This run uses the IHP SG13G2 PDK with a modified .lib file. The gates' delay, capacitance and power values were changed, so the results differ from those of the original IHP SG13G2. The other PDK files (.lef, .gds, wire RC) are unchanged.

**src/rtl/rgb_frame_feeder.sv**
```systemverilog
// Initiator for the rgb_to_gray converter: streams one frame of interleaved
// R,G,B bytes to the converter and stores each returned gray byte by pixel index.
module rgb_frame_feeder #(
  parameter int WIDTH   = 2048,
  parameter int HEIGHT  = 1153,
  parameter int ADDR_W  = 23,
  parameter int PIX_W   = 22,
  parameter int TIMEOUT = 1024
) (
  input  logic              clk,
  input  logic              reset,
  input  logic              start,
  output logic              rgb_rd_en,
  output logic [ADDR_W-1:0] rgb_rd_addr,
  input  logic [7:0]        rgb_rd_data,
  output logic [7:0]        R,
  output logic [7:0]        G,
  output logic [7:0]        B,
  output logic              pix_valid,
  input  logic [7:0]        gray_in,
  input  logic              gray_done,
  output logic              gray_wr_en,
  output logic [PIX_W-1:0]  gray_wr_addr,
  output logic [7:0]        gray_wr_data,
  output logic              busy,
  output logic              frame_done,
  output logic              timeout_err
);

  localparam int NPIX = WIDTH * HEIGHT;
  localparam logic [PIX_W-1:0] LAST_PIX = PIX_W'(NPIX - 1);
  localparam int WD_W = $clog2(TIMEOUT + 1);
  localparam logic [WD_W-1:0] WD_LAST = WD_W'(TIMEOUT - 1);

  typedef enum logic [2:0] {
    IDLE, RD_R, RD_G, RD_B, CAP_B, WAIT, WRITE
  } state_t;

  state_t            state_q, state_d;
  logic [ADDR_W-1:0] addr_q, addr_d;
  logic [PIX_W-1:0]  pix_q, pix_d;
  logic [7:0]        r_q, r_d, g_q, g_d, b_q, b_d, gray_q, gray_d;
  logic [WD_W-1:0]   wd_q, wd_d;
  logic              timeout_q, timeout_d;
  logic              frame_done_q, frame_done_d;

  always_ff @(posedge clk) begin
    if (reset) begin
      state_q      <= IDLE;
      addr_q       <= '0;
      pix_q        <= '0;
      r_q          <= '0;
      g_q          <= '0;
      b_q          <= '0;
      gray_q       <= '0;
      wd_q         <= '0;
      timeout_q    <= 1'b0;
      frame_done_q <= 1'b0;
    end else begin
      state_q      <= state_d;
      addr_q       <= addr_d;
      pix_q        <= pix_d;
      r_q          <= r_d;
      g_q          <= g_d;
      b_q          <= b_d;
      gray_q       <= gray_d;
      wd_q         <= wd_d;
      timeout_q    <= timeout_d;
      frame_done_q <= frame_done_d;
    end
  end

  // Read data lags its strobe by one cycle, so each channel lands one state later.
  always_comb begin
    state_d      = state_q;
    addr_d       = addr_q;
    pix_d        = pix_q;
    r_d          = r_q;
    g_d          = g_q;
    b_d          = b_q;
    gray_d       = gray_q;
    wd_d         = wd_q;
    timeout_d    = timeout_q;
    frame_done_d = 1'b0;
    case (state_q)
      IDLE: begin
        if (start && !frame_done_q) begin
          state_d   = RD_R;
          addr_d    = '0;
          pix_d     = '0;
          timeout_d = 1'b0;
        end
      end
      RD_R: begin
        addr_d  = addr_q + 1'b1;
        state_d = RD_G;
      end
      RD_G: begin
        r_d     = rgb_rd_data;
        addr_d  = addr_q + 1'b1;
        state_d = RD_B;
      end
      RD_B: begin
        g_d     = rgb_rd_data;
        addr_d  = addr_q + 1'b1;
        state_d = CAP_B;
      end
      CAP_B: begin
        b_d     = rgb_rd_data;
        wd_d    = '0;
        state_d = WAIT;
      end
      WAIT: begin
        // A done strobe on the final allowed cycle still wins over the watchdog.
        if (gray_done) begin
          gray_d  = gray_in;
          state_d = WRITE;
        end else if (wd_q == WD_LAST) begin
          timeout_d = 1'b1;
          state_d   = IDLE;
        end else begin
          wd_d = wd_q + 1'b1;
        end
      end
      WRITE: begin
        if (pix_q == LAST_PIX) begin
          frame_done_d = 1'b1;
          state_d      = IDLE;
        end else begin
          pix_d   = pix_q + 1'b1;
          state_d = RD_R;
        end
      end
      default: state_d = IDLE;
    endcase
  end

  always_comb begin
    rgb_rd_en    = 1'b0;
    rgb_rd_addr  = '0;
    pix_valid    = 1'b0;
    gray_wr_en   = 1'b0;
    gray_wr_addr = '0;
    busy         = (state_q != IDLE);
    case (state_q)
      RD_R, RD_G, RD_B: begin
        rgb_rd_en   = 1'b1;
        rgb_rd_addr = addr_q;
      end
      WAIT:  pix_valid = 1'b1;
      WRITE: begin
        gray_wr_en   = 1'b1;
        gray_wr_addr = pix_q;
      end
      default: ;
    endcase
  end

  assign R            = r_q;
  assign G            = g_q;
  assign B            = b_q;
  assign gray_wr_data = gray_q;
  assign frame_done   = frame_done_q;
  assign timeout_err  = timeout_q;

endmodule
```
**config.mk**
```make
export PLATFORM = ihp-sg13g2
export DESIGN_NAME = rgb_frame_feeder
export DESIGN_NICKNAME = d
export VERILOG_FILES = /design/src/rtl/rgb_frame_feeder.sv
export SDC_FILE = /design/constraint.sdc
export NUM_CORES = 1
export LEC_CHECK = 0
export ABC_CLOCK_PERIOD_IN_PS = 2600
export BUFFER_PORTS_ARGS = -buffer_cell sg13g2_buf_1
export CORE_UTILIZATION = 25
export DETAILED_ROUTE_END_ITERATION = 8
export LIB_FILES = /design/modified/sg13g2_stdcell_typ_1p20V_25C.lib
export PLACE_DENSITY_LB_ADDON = 0.12
export SLEW_MARGIN = 10
export SYNTH_ARGS = -nofsm -noshare
export SYNTH_HDL_FRONTEND = slang
export SYNTH_SLANG_ARGS = --single-unit
```
**constraint.sdc**
```tcl
create_clock -name clk -period 2.6 [get_ports clk]
set_input_delay 0.26 -clock clk [delete_from_list [all_inputs] [get_ports clk]]
set_output_delay 0.26 -clock clk [all_outputs]
set_load 0.03 [all_outputs]
```
**ihp-sg13g2_excerpts/config.mk**
```make
# From ihp-sg13g2/config.mk (excerpt)
# The design's config.mk overrides what is set with ?=.
export DONT_USE_CELLS += \
sg13g2_lgcp_1 \
sg13g2_sighold \
sg13g2_slgcp_1 \
sg13g2_dfrbp_2
export IO_PLACER_V ?= Metal2
export IO_PLACER_H ?= Metal3
export MIN_ROUTING_LAYER    ?= Metal2
export MAX_ROUTING_LAYER    ?= Metal5
```
**ihp-sg13g2_excerpts/tech.lef**
```lef
# From ihp-sg13g2/lef/sg13g2_tech.lef (excerpt)
LAYER Metal1
  TYPE ROUTING ;
  DIRECTION HORIZONTAL ;
  PITCH 0.42 ;
  WIDTH 0.16 ;
END Metal1
LAYER Metal2
  TYPE ROUTING ;
  DIRECTION VERTICAL ;
  PITCH 0.48 ;
  WIDTH 0.20 ;
END Metal2
LAYER Metal3
  TYPE ROUTING ;
  DIRECTION HORIZONTAL ;
  PITCH 0.42 ;
  WIDTH 0.20 ;
END Metal3
LAYER Metal4
  TYPE ROUTING ;
  DIRECTION VERTICAL ;
  PITCH 0.48 ;
  WIDTH 0.20 ;
END Metal4
LAYER Metal5
  TYPE ROUTING ;
  DIRECTION HORIZONTAL ;
  PITCH 0.42 ;
  WIDTH 0.20 ;
END Metal5
# From ihp-sg13g2/lef/sg13g2_stdcell.lef (excerpt)
SITE CoreSite
  CLASS CORE ;
  SIZE 0.48 BY 3.78 ;
END CoreSite
```
**ihp-sg13g2_excerpts/setRC.tcl**
```tcl
# From ihp-sg13g2/setRC.tcl (excerpt)
# Resistance in kohm and capacitance in pF, per um of wire. Final timing uses extracted values instead.
set_layer_rc -layer Metal2 -resistance 2.53519E-03 -capacitance 1.69121E-04
set_layer_rc -layer Metal3 -resistance 1.54329E-03 -capacitance 1.82832E-04
set_layer_rc -layer Metal4 -resistance 6.31424E-04 -capacitance 1.66454E-04
set_layer_rc -layer Metal5 -resistance 6.84051E-04 -capacitance 8.57431E-05
set_wire_rc -signal -resistance 2.07259E-03 -capacitance 1.73072E-04
set_wire_rc -clock -resistance 2.48603E-03 -capacitance 1.44812E-04
```
**ihp-sg13g2_excerpts/modified/cells.lib**
```liberty
/* modified .lib (not the original values) */
/* An excerpt, not the whole library; the values are the modified ones that the flow read. Cells:
   for some kinds of gate, the type with the most total area after synthesis of the first run. It
   also covers part of the worst setup path after synthesis of the first run. Delay tables are given
   for some arcs of that path, cut to the rows and columns near its slews and loads. Further tables
   are examples, with their first few index points only. Other cells, attributes and tables are
   omitted. */
/* /design/modified/sg13g2_stdcell_typ_1p20V_25C.lib (modified) */
library (sg13g2_stdcell_typ_1p20V_25C) {
  delay_model : table_lookup;
  capacitive_load_unit (1,pf);
  leakage_power_unit : "1pW";
  time_unit : "1ns";
  voltage_unit : "1V";
  input_threshold_pct_fall : 50;
  input_threshold_pct_rise : 50;
  nom_voltage : 1.2;
  output_threshold_pct_fall : 50;
  output_threshold_pct_rise : 50;
  slew_lower_threshold_pct_fall : 20;
  slew_lower_threshold_pct_rise : 20;
  slew_upper_threshold_pct_fall : 80;
  slew_upper_threshold_pct_rise : 80;
  power_lut_template (POWER_7x7ds1) {
    variable_1 : input_transition_time;
    variable_2 : total_output_net_capacitance;
  }
  lu_table_template (TIMING_DELAY_7x7ds1) {
    variable_1 : input_net_transition;
    variable_2 : total_output_net_capacitance;
  }
  power_lut_template (passive_POWER_7x1ds1) {
    variable_1 : input_transition_time;
  }
  cell (sg13g2_a21oi_1) {
    area : 9.072;
    cell_leakage_power : 117.911;
    pin (Y) {
      direction : "output";
      function : "!((A1*A2)+B1)";
      timing () {
        related_pin : "A1";
        timing_sense : negative_unate;
        timing_type : combinational;
        cell_rise (TIMING_DELAY_7x7ds1) {
          index_1 ("0.0186, 0.0966");
          index_2 ("0.001, 0.0234");
          values ( \
            "0.0830311, 0.316304", \
            "0.128587, 0.373757" \
          );
        }
      }
      internal_power () {
        related_pin : "B1";
        rise_power (POWER_7x7ds1) {
          index_1 ("0.0186, 0.0966");
          index_2 ("0.001, 0.0234");
          values ( \
            "0.00273393, 0.0032794", \
            "0.00266146, 0.00297601" \
          );
        }
      }
    }
    pin (A1) {
      direction : "input";
      capacitance : 0.00304406;
    }
    pin (A2) {
      direction : "input";
      capacitance : 0.00307998;
    }
    pin (B1) {
      direction : "input";
      capacitance : 0.00290707;
    }
  }
  cell (sg13g2_and2_1) {
    area : 9.072;
    cell_leakage_power : 118.345;
    pin (X) {
      direction : "output";
      function : "(A*B)";
      timing () {
        related_pin : "B";
        timing_sense : positive_unate;
        timing_type : combinational;
        cell_rise (TIMING_DELAY_7x7ds1) {
          index_1 ("0.174, 0.3294, 0.6408");
          index_2 ("0.0234, 0.039, 0.0648");
          values ( \
            "0.255671, 0.313359, 0.408103", \
            "0.299136, 0.356721, 0.45141", \
            "0.364302, 0.42127, 0.515852" \
          );
        }
      }
    }
    pin (A) {
      direction : "input";
      capacitance : 0.00233916;
    }
    pin (B) {
      direction : "input";
      capacitance : 0.00233323;
    }
  }
  cell (sg13g2_buf_1) {
    area : 7.2576;
    pin (X) {
      direction : "output";
      function : "A";
      timing () {
        related_pin : "A";
        timing_sense : positive_unate;
        timing_type : combinational;
        cell_rise (TIMING_DELAY_7x7ds1) {
          index_1 ("0.0186, 0.0966, 0.174");
          index_2 ("0.0234, 0.039, 0.0648");
          values ( \
            "0.170666, 0.235159, 0.341612", \
            "0.220857, 0.285455, 0.391741", \
            "0.252753, 0.317228, 0.423693" \
          );
        }
      }
    }
    pin (A) {
      direction : "input";
      capacitance : 0.00162964;
    }
  }
  cell (sg13g2_buf_8) {
    area : 23.5872;
    cell_leakage_power : 658.056;
    pin (X) {
      direction : "output";
      function : "A";
    }
    pin (A) {
      direction : "input";
      capacitance : 0.00616736;
    }
  }
  cell (sg13g2_dfrbpq_1) {
    area : 48.9888;
    cell_leakage_power : 505.411;
    pin (Q) {
      direction : "output";
      function : "IQ";
      timing () {
        related_pin : "CLK";
        timing_sense : non_unate;
        timing_type : rising_edge;
        cell_fall (TIMING_DELAY_7x7ds1) {
          index_1 ("0.0186, 0.0966, 0.174");
          index_2 ("0.001, 0.0234");
          values ( \
            "0.226799, 0.307403", \
            "0.282084, 0.362874", \
            "0.31925, 0.399997" \
          );
        }
      }
    }
    pin (CLK) {
      direction : "input";
      capacitance : 0.00301895;
      internal_power () {
        rise_power (passive_POWER_7x1ds1) {
          index_1 ("0.0186, 0.0966, 0.174");
          values ( \
            "0.0145818, 0.0140719, 0.0141067" \
          );
        }
      }
    }
    pin (D) {
      direction : "input";
      capacitance : 0.00154739;
    }
    pin (RESET_B) {
      direction : "input";
      capacitance : 0.00554446;
    }
    ff (IQ,IQN) {
      clear : "RESET_B'";
      clocked_on : "CLK";
      next_state : "D";
    }
  }
  cell (sg13g2_inv_1) {
    area : 5.4432;
    cell_leakage_power : 37.1719;
    pin (Y) {
      direction : "output";
      function : "!(A)";
    }
    pin (A) {
      direction : "input";
      capacitance : 0.00220794;
    }
  }
  cell (sg13g2_inv_2) {
    area : 7.2576;
    pin (Y) {
      direction : "output";
      function : "!(A)";
      timing () {
        related_pin : "A";
        timing_sense : negative_unate;
        timing_type : combinational;
        cell_rise (TIMING_DELAY_7x7ds1) {
          index_1 ("0.0186, 0.0966");
          index_2 ("0.001, 0.0468");
          values ( \
            "0.027538, 0.129825", \
            "0.0518418, 0.195143" \
          );
        }
      }
    }
    pin (A) {
      direction : "input";
      capacitance : 0.00436966;
    }
  }
  cell (sg13g2_mux2_1) {
    area : 18.144;
    cell_leakage_power : 167.511;
    pin (X) {
      direction : "output";
      function : "(!S*A0)+(S*A1)";
      timing () {
        related_pin : "A0";
        timing_sense : positive_unate;
        timing_type : combinational;
        cell_rise (TIMING_DELAY_7x7ds1) {
          index_1 ("0.0186, 0.0966, 0.174");
          index_2 ("0.001, 0.0234, 0.039");
          values ( \
            "0.0793178, 0.150218, 0.194784", \
            "0.114972, 0.186207, 0.23087", \
            "0.139235, 0.211366, 0.256173" \
          );
        }
      }
    }
    pin (A0) {
      direction : "input";
      capacitance : 0.00255811;
    }
    pin (A1) {
      direction : "input";
      capacitance : 0.00265384;
    }
    pin (S) {
      direction : "input";
      capacitance : 0.00464629;
    }
  }
  cell (sg13g2_nand2_1) {
    area : 7.2576;
    cell_leakage_power : 50.3723;
    pin (Y) {
      direction : "output";
      function : "!(A*B)";
      internal_power () {
        related_pin : "B";
        rise_power (POWER_7x7ds1) {
          index_1 ("0.0186, 0.0966");
          index_2 ("0.001, 0.0234");
          values ( \
            "0.00235932, 0.00253777", \
            "0.00217481, 0.00237313" \
          );
        }
      }
    }
    pin (A) {
      direction : "input";
      capacitance : 0.00259734;
    }
    pin (B) {
      direction : "input";
      capacitance : 0.00268031;
    }
  }
  cell (sg13g2_nand3b_1) {
    area : 12.7008;
    pin (Y) {
      direction : "output";
      function : "!(!A_N*B*C)";
      timing () {
        related_pin : "A_N";
        timing_sense : positive_unate;
        timing_type : combinational;
        cell_fall (TIMING_DELAY_7x7ds1) {
          index_1 ("0.0186, 0.0966");
          index_2 ("0.001, 0.0234, 0.039");
          values ( \
            "0.120314, 0.33821, 0.485657", \
            "0.17018, 0.388106, 0.535976" \
          );
        }
      }
    }
    pin (A_N) {
      direction : "input";
      capacitance : 0.0020003;
    }
    pin (B) {
      direction : "input";
      capacitance : 0.00267578;
    }
    pin (C) {
      direction : "input";
      capacitance : 0.00269086;
    }
  }
  cell (sg13g2_nor2_1) {
    area : 7.2576;
    cell_leakage_power : 79.6066;
    pin (Y) {
      direction : "output";
      function : "!(A+B)";
      timing () {
        related_pin : "A";
        timing_sense : negative_unate;
        timing_type : combinational;
        cell_rise (TIMING_DELAY_7x7ds1) {
          index_1 ("0.0186, 0.0966, 0.174");
          index_2 ("0.001, 0.0234");
          values ( \
            "0.0482401, 0.198855", \
            "0.0754522, 0.234646", \
            "0.0902382, 0.265875" \
          );
        }
      }
    }
    pin (A) {
      direction : "input";
      capacitance : 0.00279743;
    }
    pin (B) {
      direction : "input";
      capacitance : 0.00268554;
    }
  }
  cell (sg13g2_o21ai_1) {
    area : 9.072;
    cell_leakage_power : 131.706;
    pin (Y) {
      direction : "output";
      function : "!((A1+A2)*B1)";
      timing () {
        related_pin : "A1";
        timing_sense : negative_unate;
        timing_type : combinational;
        cell_rise (TIMING_DELAY_7x7ds1) {
          index_1 ("0.0186, 0.0966");
          index_2 ("0.001, 0.0234, 0.039");
          values ( \
            "0.0655047, 0.219154, 0.324364", \
            "0.0934413, 0.250911, 0.356399" \
          );
        }
      }
    }
    pin (A1) {
      direction : "input";
      capacitance : 0.00242752;
    }
    pin (A2) {
      direction : "input";
      capacitance : 0.00240523;
    }
    pin (B1) {
      direction : "input";
      capacitance : 0.00231093;
    }
  }
  cell (sg13g2_or3_1) {
    area : 12.7008;
    cell_leakage_power : 60.9615;
    pin (X) {
      direction : "output";
      function : "(A+B+C)";
      timing () {
        related_pin : "A";
        timing_sense : positive_unate;
        timing_type : combinational;
        cell_rise (TIMING_DELAY_7x7ds1) {
          index_1 ("0.0186, 0.0966");
          index_2 ("0.001, 0.0234, 0.039");
          values ( \
            "0.0910245, 0.186398, 0.248029", \
            "0.148673, 0.244603, 0.306177" \
          );
        }
      }
    }
    pin (A) {
      direction : "input";
      capacitance : 0.00236075;
    }
    pin (B) {
      direction : "input";
      capacitance : 0.00230014;
    }
    pin (C) {
      direction : "input";
      capacitance : 0.0021868;
    }
  }
  cell (sg13g2_tiehi) {
    area : 7.2576;
    cell_leakage_power : 46.4529;
    pin (L_HI) {
      direction : "output";
      function : "1";
    }
  }
  cell (sg13g2_xor2_1) {
    area : 14.5152;
    cell_leakage_power : 127.524;
    pin (X) {
      direction : "output";
      function : "(A^B)";
      timing () {
        related_pin : "A";
        timing_sense : non_unate;
        timing_type : combinational;
        cell_rise (TIMING_DELAY_7x7ds1) {
          index_1 ("0.0186, 0.0966");
          index_2 ("0.001, 0.0234, 0.039");
          values ( \
            "0.0863275, 0.28028, 0.413119", \
            "0.128389, 0.328937, 0.462208" \
          );
        }
      }
    }
    pin (A) {
      direction : "input";
      capacitance : 0.00637725;
    }
    pin (B) {
      direction : "input";
      capacitance : 0.00570053;
    }
  }
}
```
Results with the modified .lib:
**Cells and area after synthesis of the first run, for the excerpt's cell types**

Instances and area:

| cell | number | area (um^2) |
|---|---|---|
| dfrbpq_1 | 93 | 4556.0 |
| nand2_1 | 99 | 718.5 |
| a21oi_1 | 68 | 616.9 |
| and2_1 | 57 | 517.1 |
| nor2_1 | 44 | 319.3 |
| o21ai_1 | 30 | 272.2 |
| buf_8 | 11 | 259.5 |
| buf_1 | 32 | 232.2 |
| mux2_1 | 12 | 217.7 |
| or3_1 | 13 | 165.1 |
| xor2_1 | 10 | 145.2 |
| inv_1 | 21 | 114.3 |
| nand3b_1 | 5 | 63.5 |
| inv_2 | 1 | 7.3 |
| tiehi | 1 | 7.3 |
| other types (21) | 149 | 1573.0 |
| all cells | 646 | 9785.0 |

**Slew, load and delay along the worst setup path after synthesis of the first run**

No wires, ideal clock.

- Path kind: flip-flop to output port
- Clock arrival at the launching flip-flop: 0.0000 ns

Arcs:

| cell | timing arc | edge in and out | input transition (ns) | fanout | load capacitance (pF) | arc delay (ns) | output arrival (ns) |
|---|---|---|---|---|---|---|---|
| dfrbpq_1 | CLK->Q | rise->fall | 0.0000 | 1 | 0.0061 | 0.2318 | 0.2318 |
| buf_8 | A->X | fall->fall | 0.0426 | 7 | 0.0194 | 0.1199 | 0.3518 |
| nand3b_1 | A_N->Y | fall->fall | 0.0351 | 1 | 0.0026 | 0.1460 | 0.4977 |
| buf_4 | A->X | fall->fall | 0.0835 | 8 | 0.0230 | 0.1614 | 0.6591 |
| inv_2 | A->Y | fall->rise | 0.0508 | 6 | 0.0158 | 0.0762 | 0.7353 |
| buf_1 | A->X | rise->rise | 0.0688 | 10 | 0.0237 | 0.2041 | 0.9394 |
| buf_1 | A->X | rise->rise | 0.1554 | 10 | 0.0514 | 0.3609 | 1.3003 |
| and2_1 | B->X | rise->rise | 0.3215 | 1 | 0.0300 | 0.3213 | 1.6216 |

- Arrival: 1.6216 ns
- Data required time: 2.3400 ns
- Slack: 0.7184 ns

Results with the modified .lib:
==> results of run 1 <==
## worst paths after layout
path	cells after the start	to	from	slack (ns)
worst min register to register	2	wd_q[10]$_SDFFE_PP0P_	wd_q[10]$_SDFFE_PP0P_	0.43
worst max register to register	8	pix_q[20]$_SDFFE_PP0P_	pix_q[2]$_SDFFE_PP0P_	0.30
worst min-delay path	3	gray_wr_data[6]$_SDFFE_PP0P_	gray_in[6]	0.14
worst max-delay path	6	gray_wr_addr[17]	state_q[1]$_SDFFE_PP0P_	0.20
## stage by stage
step	instances	area [um^2]	setup slack (ns)
6_report	840	11600	0.201
5_1_grt	840	11600	-0.0257
4_1_cts	832	11500	0.0451
3_5_place_dp	812	10700	0.247
3_3_place_gp	812	10700	0.194
2_1_floorplan	738	10500	0.718
## worst register-to-register path: stages (launching register included)
cell and delay (ns):
dfrbpq_1 0.34, nand4_1 0.20, buf_2 0.20, nor4_2 0.18
buf_1 0.34, buf_1 0.24, nand3_1 0.19, or3_1 0.25
a21oi_1 0.14
## timing repair
| action | CTS | global route |
|---|---|---|
| endpoints found under the setup margin | 13 | 21 |
| gates resized for setup | 1 | 2 |
| pin swaps | 0 | 3 |
| setup buffers | 0 | 8 |
| endpoints found under the hold margin | 0 | 0 |
## cell families (layout without fill, tap and decap cells)
group / count (synthesis) / count (layout) / share of synthesized area [%]
other cells: 1 / 93 / 0.0742
simple gates: 329 / 329 / 30.0
mux: 12 / 12 / 2.23
buf+inv: 93 / 195 / 9.14
compound gates: 105 / 105 / 10.0
flops: 93 / 93 / 46.6
xor+xnor: 13 / 13 / 1.93
## layer usage
layer	vias to the layer above	share of wire [%]	global-route usage [%]	routed length [um]
Metal1	2516	-	-	-
Metal2	2086	54	12.8	11400
Metal3	51	45	8.64	9490
Metal4	0	1.2	0	260
Metal5	-	0	0	0
## registers in the layout, indices dropped and copies added, names as in the netlist
| signal | count |
|---|---|
| R | 8 |
| addr_q | 23 |
| B | 8 |
| pix_q | 22 |
| gray_wr_data | 8 |
| frame_done | 1 |
| state_q | 3 |
| G | 8 |
| wd_q | 11 |
| timeout_err | 1 |
## layout by cell type, fill, tap and decap left out, drive strengths merged
master,n
dfrbpq,93
and4,8
nand2,100
and2,57
a21oi,70
nor2b,9
tiehi,93
a22oi,2
nand4,24
a221oi,2
nor3,20
or4,2
xnor2,3
or3,13
buf,173
inv,22
o21ai,30
a21o,1
or2,2
xor2,10
mux2,12
nand3,25
nor4,5
nand3b,5
and3,5
nor2,46
nand2b,8
## final cells by class
class | instances | area share, %
timing repair buffer | 153 | 9.65
inverter | 22 | 1.05
multi-input combinational | 459 | 37.4
sequential | 93 | 39.3
tie | 93 | 5.82
clock buffer | 20 | 6.83
## power by group through the flow
stage | Combinational [mW] | Sequential [mW] | Clock (mW)
3_5_place_dp | 0.253 | 2.64 | 0
5_1_grt | 0.291 | 2.60 | 1.25
6_report | 0.253 | 2.60 | 1.15
3_3_place_gp | 0.253 | 2.64 | 0
4_1_cts | 0.255 | 2.60 | 1.19
2_1_floorplan | 0.165 | 2.65 | 0
==> results.toml, run 1 <==
[outcome]
status = "finished with violations"
violations = "max-fanout violations"

[synthesis]
syn_area_mm2 = 0.00979
postSynthAreaPerCell_um2 = 15.1
yosysUniqueCellTypes = 36
yosysSeqAreaShare_pct = 46.6
yosys.area.top_type_share_pct = 46.6
yosys.area.top_type = "dfrbpq_1"
yosysWarnings = 1
synth_cells = 646
synth_most_common_cell = "nand2_1"
ys_ff_latch = 93
ys.flop_type = "dfrbpq_1"
synthTopCellsByCount = "nand2_1, dfrbpq_1, a21oi_1"
ys_top_cells_by_area = "dfrbpq_1, nand2_1, a21oi_1"

[floorplanning]
dieWidth_um = 233
coreArea_mm2 = 0.0380
num_tap_cells = 0
ios = 103
die_y_um = 233
dieArea_mm2 = 0.0542
rows = 51
start_util_pct = 25.7

[power]
power.total_mw = 4.01
p_per_area_mw_per_mm2 = 346
internal-power_mw = 3.38
seqPwrFrac_pct = 64.9
p_comb_share_pct = 6.3
clkPwrFrac_pct = 28.8
netSwitchingPower_uw = 630
switching_share_pct = 15.7
power_leakage_nw = 1360
vdd_drop_max_mv = 10.8

[clocking]
clk_latency_ns = 0.41
tritoncts = "built"
clk_path_buf_depth = 2
cts_root_buf = "buf_8"
path_clk_slew_ns = 0.05
cts_buffers = 17
cts_hold_buf = 0
htreeDepth = 4
cts.sinks = 93

[timing]
finalSetupViolations = 0
holdWs_ns = 0.140
fin_worst_skew_ns = 0.00207
fin_crit_sh_pct = 92.3
hold_viol = 0
drv_fanout = 1
finalSetupTns_ns = 0
period_minus_slack_ns = 2.40
slew_headroom_pct = 75.5
fmax_ghz = 0.417
maxSlewViolCount = 0
tightest_slew_ns = 0.615

[placement]
numPortBuffers = 102
post-dp-hpwl_um = 16400
gp_congestion = 0.487

[routing]
drc = 0
drt_pre_antenna_iters = 5
post_drt_wl_per_cell_um = 25.1
vias = 4653
drt_wl_total_um = 21100
ant_nets = 0
via_per_inst = 5.54
drtIter0Drc = 235

[setup_path]
cp.required_ns = 2.34
startpoint_type = "register"
crit_chain = "nand3b_1 > inv_2 > buf_1 > buf_1 > and2_1 > buf_1"
end_kind = "output pin"
path_class = "reg -> out"
cp_top_family = "buffers and inverters"
worstPathArrival_ns = 2.14
crit_fanout = 8
crit_top_cell = "buf_1"
slowest_stage = "dfrbpq_1"
slowest_delay_ns = 0.36
path_buf_inv = 4

[cells_and_area]
multi_input_area_mm2 = 0.00434
layout.nets = 859
antennaDiodeCount = 0
areaGrowthSynthToFinish_pct = 18.6
seq_area_mm2 = 0.00456
fillCellCount = 2605
layout-drive-gt1-share_pct = 4.17
final_util_pct = 30.5

[global_routing]
grt_max_degree = 17
grt_overflow_total = 0
grt_pass1_vias = 4774
antenna_found_initial = 0
grt_first_pass_wirelength_um = 32800
grt_usage_pct = 5.26

[min_path]
hold_class = "in -> reg"

[flow_run]
maxCapViolations = 0
No activity file was read; power rests on OpenSTA's default activity.
==> run 2: changes to the inputs <==
--- a/config.mk
+++ b/config.mk
@@ -5,10 +5,11 @@
 export SDC_FILE = /design/constraint.sdc
 export NUM_CORES = 1
 export LEC_CHECK = 0
+export ABC_AREA = 1
 export ABC_CLOCK_PERIOD_IN_PS = 2600
-export BUFFER_PORTS_ARGS = -buffer_cell sg13g2_buf_1
 export CORE_UTILIZATION = 25
 export DETAILED_ROUTE_END_ITERATION = 8
+export DONT_BUFFER_PORTS = 1
 export LIB_FILES = /design/modified/sg13g2_stdcell_typ_1p20V_25C.lib
 export PLACE_DENSITY_LB_ADDON = 0.12
 export SLEW_MARGIN = 10
Results with the modified .lib:
==> run 2 against run 1 <==
The flow still finishes with violations (max-fanout violations). Clock power about the same. Via count shrank 15%. Combinational power decreased by 23%. Setup slack improved by 0.042 ns. Area after synthesis is 13% lower. Critical path type is now reg -> reg. Critical endpoint is now addr_q[21]$_SDFFE_PP0P_. Largest cell class unchanged. Highest routed layer is now Metal5.
==> results.toml, run 2 <==
[timing]
fmax_ghz = 0.424
tightest_slew_ns = 0.434
period_minus_slack_ns = 2.36
rsz0062_at_grt = "false"
fin_worst_skew_ns = 0.00884
setup_ws_ns = 0.243
hold_viol = 0
finalSetupViolations = 0
holdWs_ns = 0.0112
finalSetupTns_ns = 0
maxSlewViolCount = 0
slew_headroom_pct = 82.7
drv_fanout = 1
fin_crit_sh_pct = 90.7

[synthesis]
yosys.area.top_type = "dfrbpq_1"
ys_ff_latch = 93
ys_top_cells_by_area = "dfrbpq_1, nor2_1, o21ai_1"
ys.flop_type = "dfrbpq_1"
postSynthAreaPerCell_um2 = 14.9
yosysUniqueCellTypes = 28
synth_cells = 574
syn_area_mm2 = 0.00853
yosys.area.top_type_share_pct = 53.4
yosysWarnings = 1
yosysSeqAreaShare_pct = 53.4
synthTopCellsByCount = "nor2_1, dfrbpq_1, inv_1"
synth_most_common_cell = "nor2_1"

[setup_path]
r2r-end = "addr_q[21]$_SDFFE_PP0P_"
startpoint_type = "register"
worstPathArrival_ns = 2.59
crit_top_cell = "nor2_1"
cp.required_ns = 2.84
r2r_start = "addr_q[7]$_SDFFE_PP0P_"
crit_fanout = 4
slowest_delay_ns = 0.33
path_class = "reg -> reg"
slowest_stage = "dfrbpq_1"
rrSetupSlack_ns = 0.24
r2r_cells = 14
crit_chain = "inv_4 > nor3_1 > nand4_1 > buf_2 > nor4_2 > nand3_1 > nor2_2 > nand3_1 > buf_2 > nor2_1 > o21ai_1 > nor2_1 > nor2_1 > nor2_2"
end_kind = "register"

[routing]
via_per_inst = 5.34
vias = 3936
drtIter0Drc = 142
ant_nets = 0
post_drt_wl_per_cell_um = 24.4
drt_pre_antenna_iters = 4
drt_wl_total_um = 18000
drc = 0

[global_routing]
grt_usage_pct = 5.02
antenna_found_initial = 1
grt_overflow_total = 0
grt_first_pass_wirelength_um = 27200
grt_pass1_vias = 3946
grt_max_degree = 17

[cells_and_area]
layout-drive-gt1-share_pct = 10.4
top_register = "addr_q"
fin_cells = 737
reg_top3 = "addr_q x23, pix_q x22, wd_q x11"
layout.nets = 747
largest_reg_flops = 23
layout_common_cells = "nor2_1, dfrbpq_1, tiehi"
areaGrowthSynthToFinish_pct = 21.9
final_common_cell = "nor2_1"

[floorplanning]
ios = 103
dieArea_mm2 = 0.0483
die_y_um = 220
coreArea_mm2 = 0.0334
rows = 48
dieWidth_um = 220
num_tap_cells = 0
start_util_pct = 25.5

[min_path]
hold_class = "in -> reg"
whs_path_depth = 3
hp-start = "reset"
hold-path-endpoint = "wd_q[7]$_SDFFE_PP0P_"

[placement]
dp.cells = 693
gp_congestion = 0.538
numPortBuffers = 0
post-dp-hpwl_um = 14100
post-place-ws_ns = 0.154

[clocking]
tritoncts = "built"
clk_latency_ns = 0.41
path_clk_slew_ns = 0.05
htreeDepth = 4
cts_buffers = 17
cts_root_buf = "buf_8"
clk_path_buf_depth = 2
cts.sinks = 93

[power]
power_leakage_nw = 1200
vdd_drop_max_mv = 3.25
p_per_area_mw_per_mm2 = 386

[flow_run]
maxCapViolations = 0

[outcome]
violations = "max-fanout violations"
status = "finished with violations"
run 2: cell types whose count changed after synthesis, sizes merged, moves of 30 or more:
cell,before,now
nand2,100,34
and2,57,0
o21ai,30,60
nor2,46,117
inv,22,90
buf,71,28
run 2: how the worst max path moves through the flow:
stage               cells past startpoint                      end  slack (ns)                    start
floorplan                              13   pix_q[21]$_SDFFE_PP0P_        0.40  state_q[1]$_SDFFE_PP0P_
global placement                       12  addr_q[22]$_SDFFE_PP0P_        0.20   addr_q[7]$_SDFFE_PP0P_
detailed placement                     13     wd_q[6]$_SDFFE_PP0P_        0.15     wd_q[0]$_SDFFE_PP0P_
CTS                                     7          gray_wr_addr[0]        0.05  state_q[2]$_SDFFE_PP0P_
global route                           13     wd_q[6]$_SDFFE_PP0P_       0.002     wd_q[0]$_SDFFE_PP0P_
finish                                 14  addr_q[21]$_SDFFE_PP0P_        0.24   addr_q[7]$_SDFFE_PP0P_
run 2: per-stage QoR:
stage | total power, mW | util, % | area (um^2)
floorplan | 2.84 | - | 9200
CTS | 4.06 | 30.5 | 10200
detailed placement | 2.91 | 28.0 | 9360
global route | 4.15 | 31.1 | 10400
global placement | 2.90 | 28.0 | 9360
finish | 4.01 | 31.1 | 10400
run 2: layout make-up:
| type | instances | area, um^2 |
|---|---|---|
| Fill cell | 2260 | 23000 |
| Sequential cell | 93 | 4560 |
| Multi-Input combinational cell | 362 | 3220 |
| Clock buffer | 20 | 793 |
| Tie cell | 93 | 675 |
| Inverter | 90 | 561 |
| Timing Repair Buffer | 70 | 550 |
| Antenna cell | 9 | 49.0 |
run 2: per-layer routing:
layer	wire, um	GRT usage [%]	share of wire [%]	up-vias
Metal1	-	-	-	2148
Metal3	8400	8.48	47	39
Metal5	42	0	0.23	-
Metal4	149	0	0.83	2
Metal2	9360	11.9	52	1747
run 2: where the power goes:
group,internal (mW),switching (mW)
sequential,2.62,0.0517
combinational,0.0564,0.138
clock,0.716,0.424
run 2: critical path: cells and delay by family, from the launching register on:
| kind | cells | cell delay, ns |
|---|---|---|
| buf+inv | 3 | 0.45 |
| compound gates | 1 | 0.08 |
| simple gates | 10 | 1.33 |
| flops | 1 | 0.33 |
run 2: repair_timing:
item	4_1_cts	5_1_grt
endpoints found under the hold margin	12	1
hold buffers	1	1
resized for setup	10	10
setup endpoints to repair	9	25
setup buffers	0	11
pin swaps	0	9
run 2: logic make-up after synthesis:
family          after synthesis  share of synthesized area, %
flops                        93                          53.4
buf+inv                     118                          9.34
simple gates                242                          24.0
compound gates              120                          13.1
other cells                   1                        0.0851
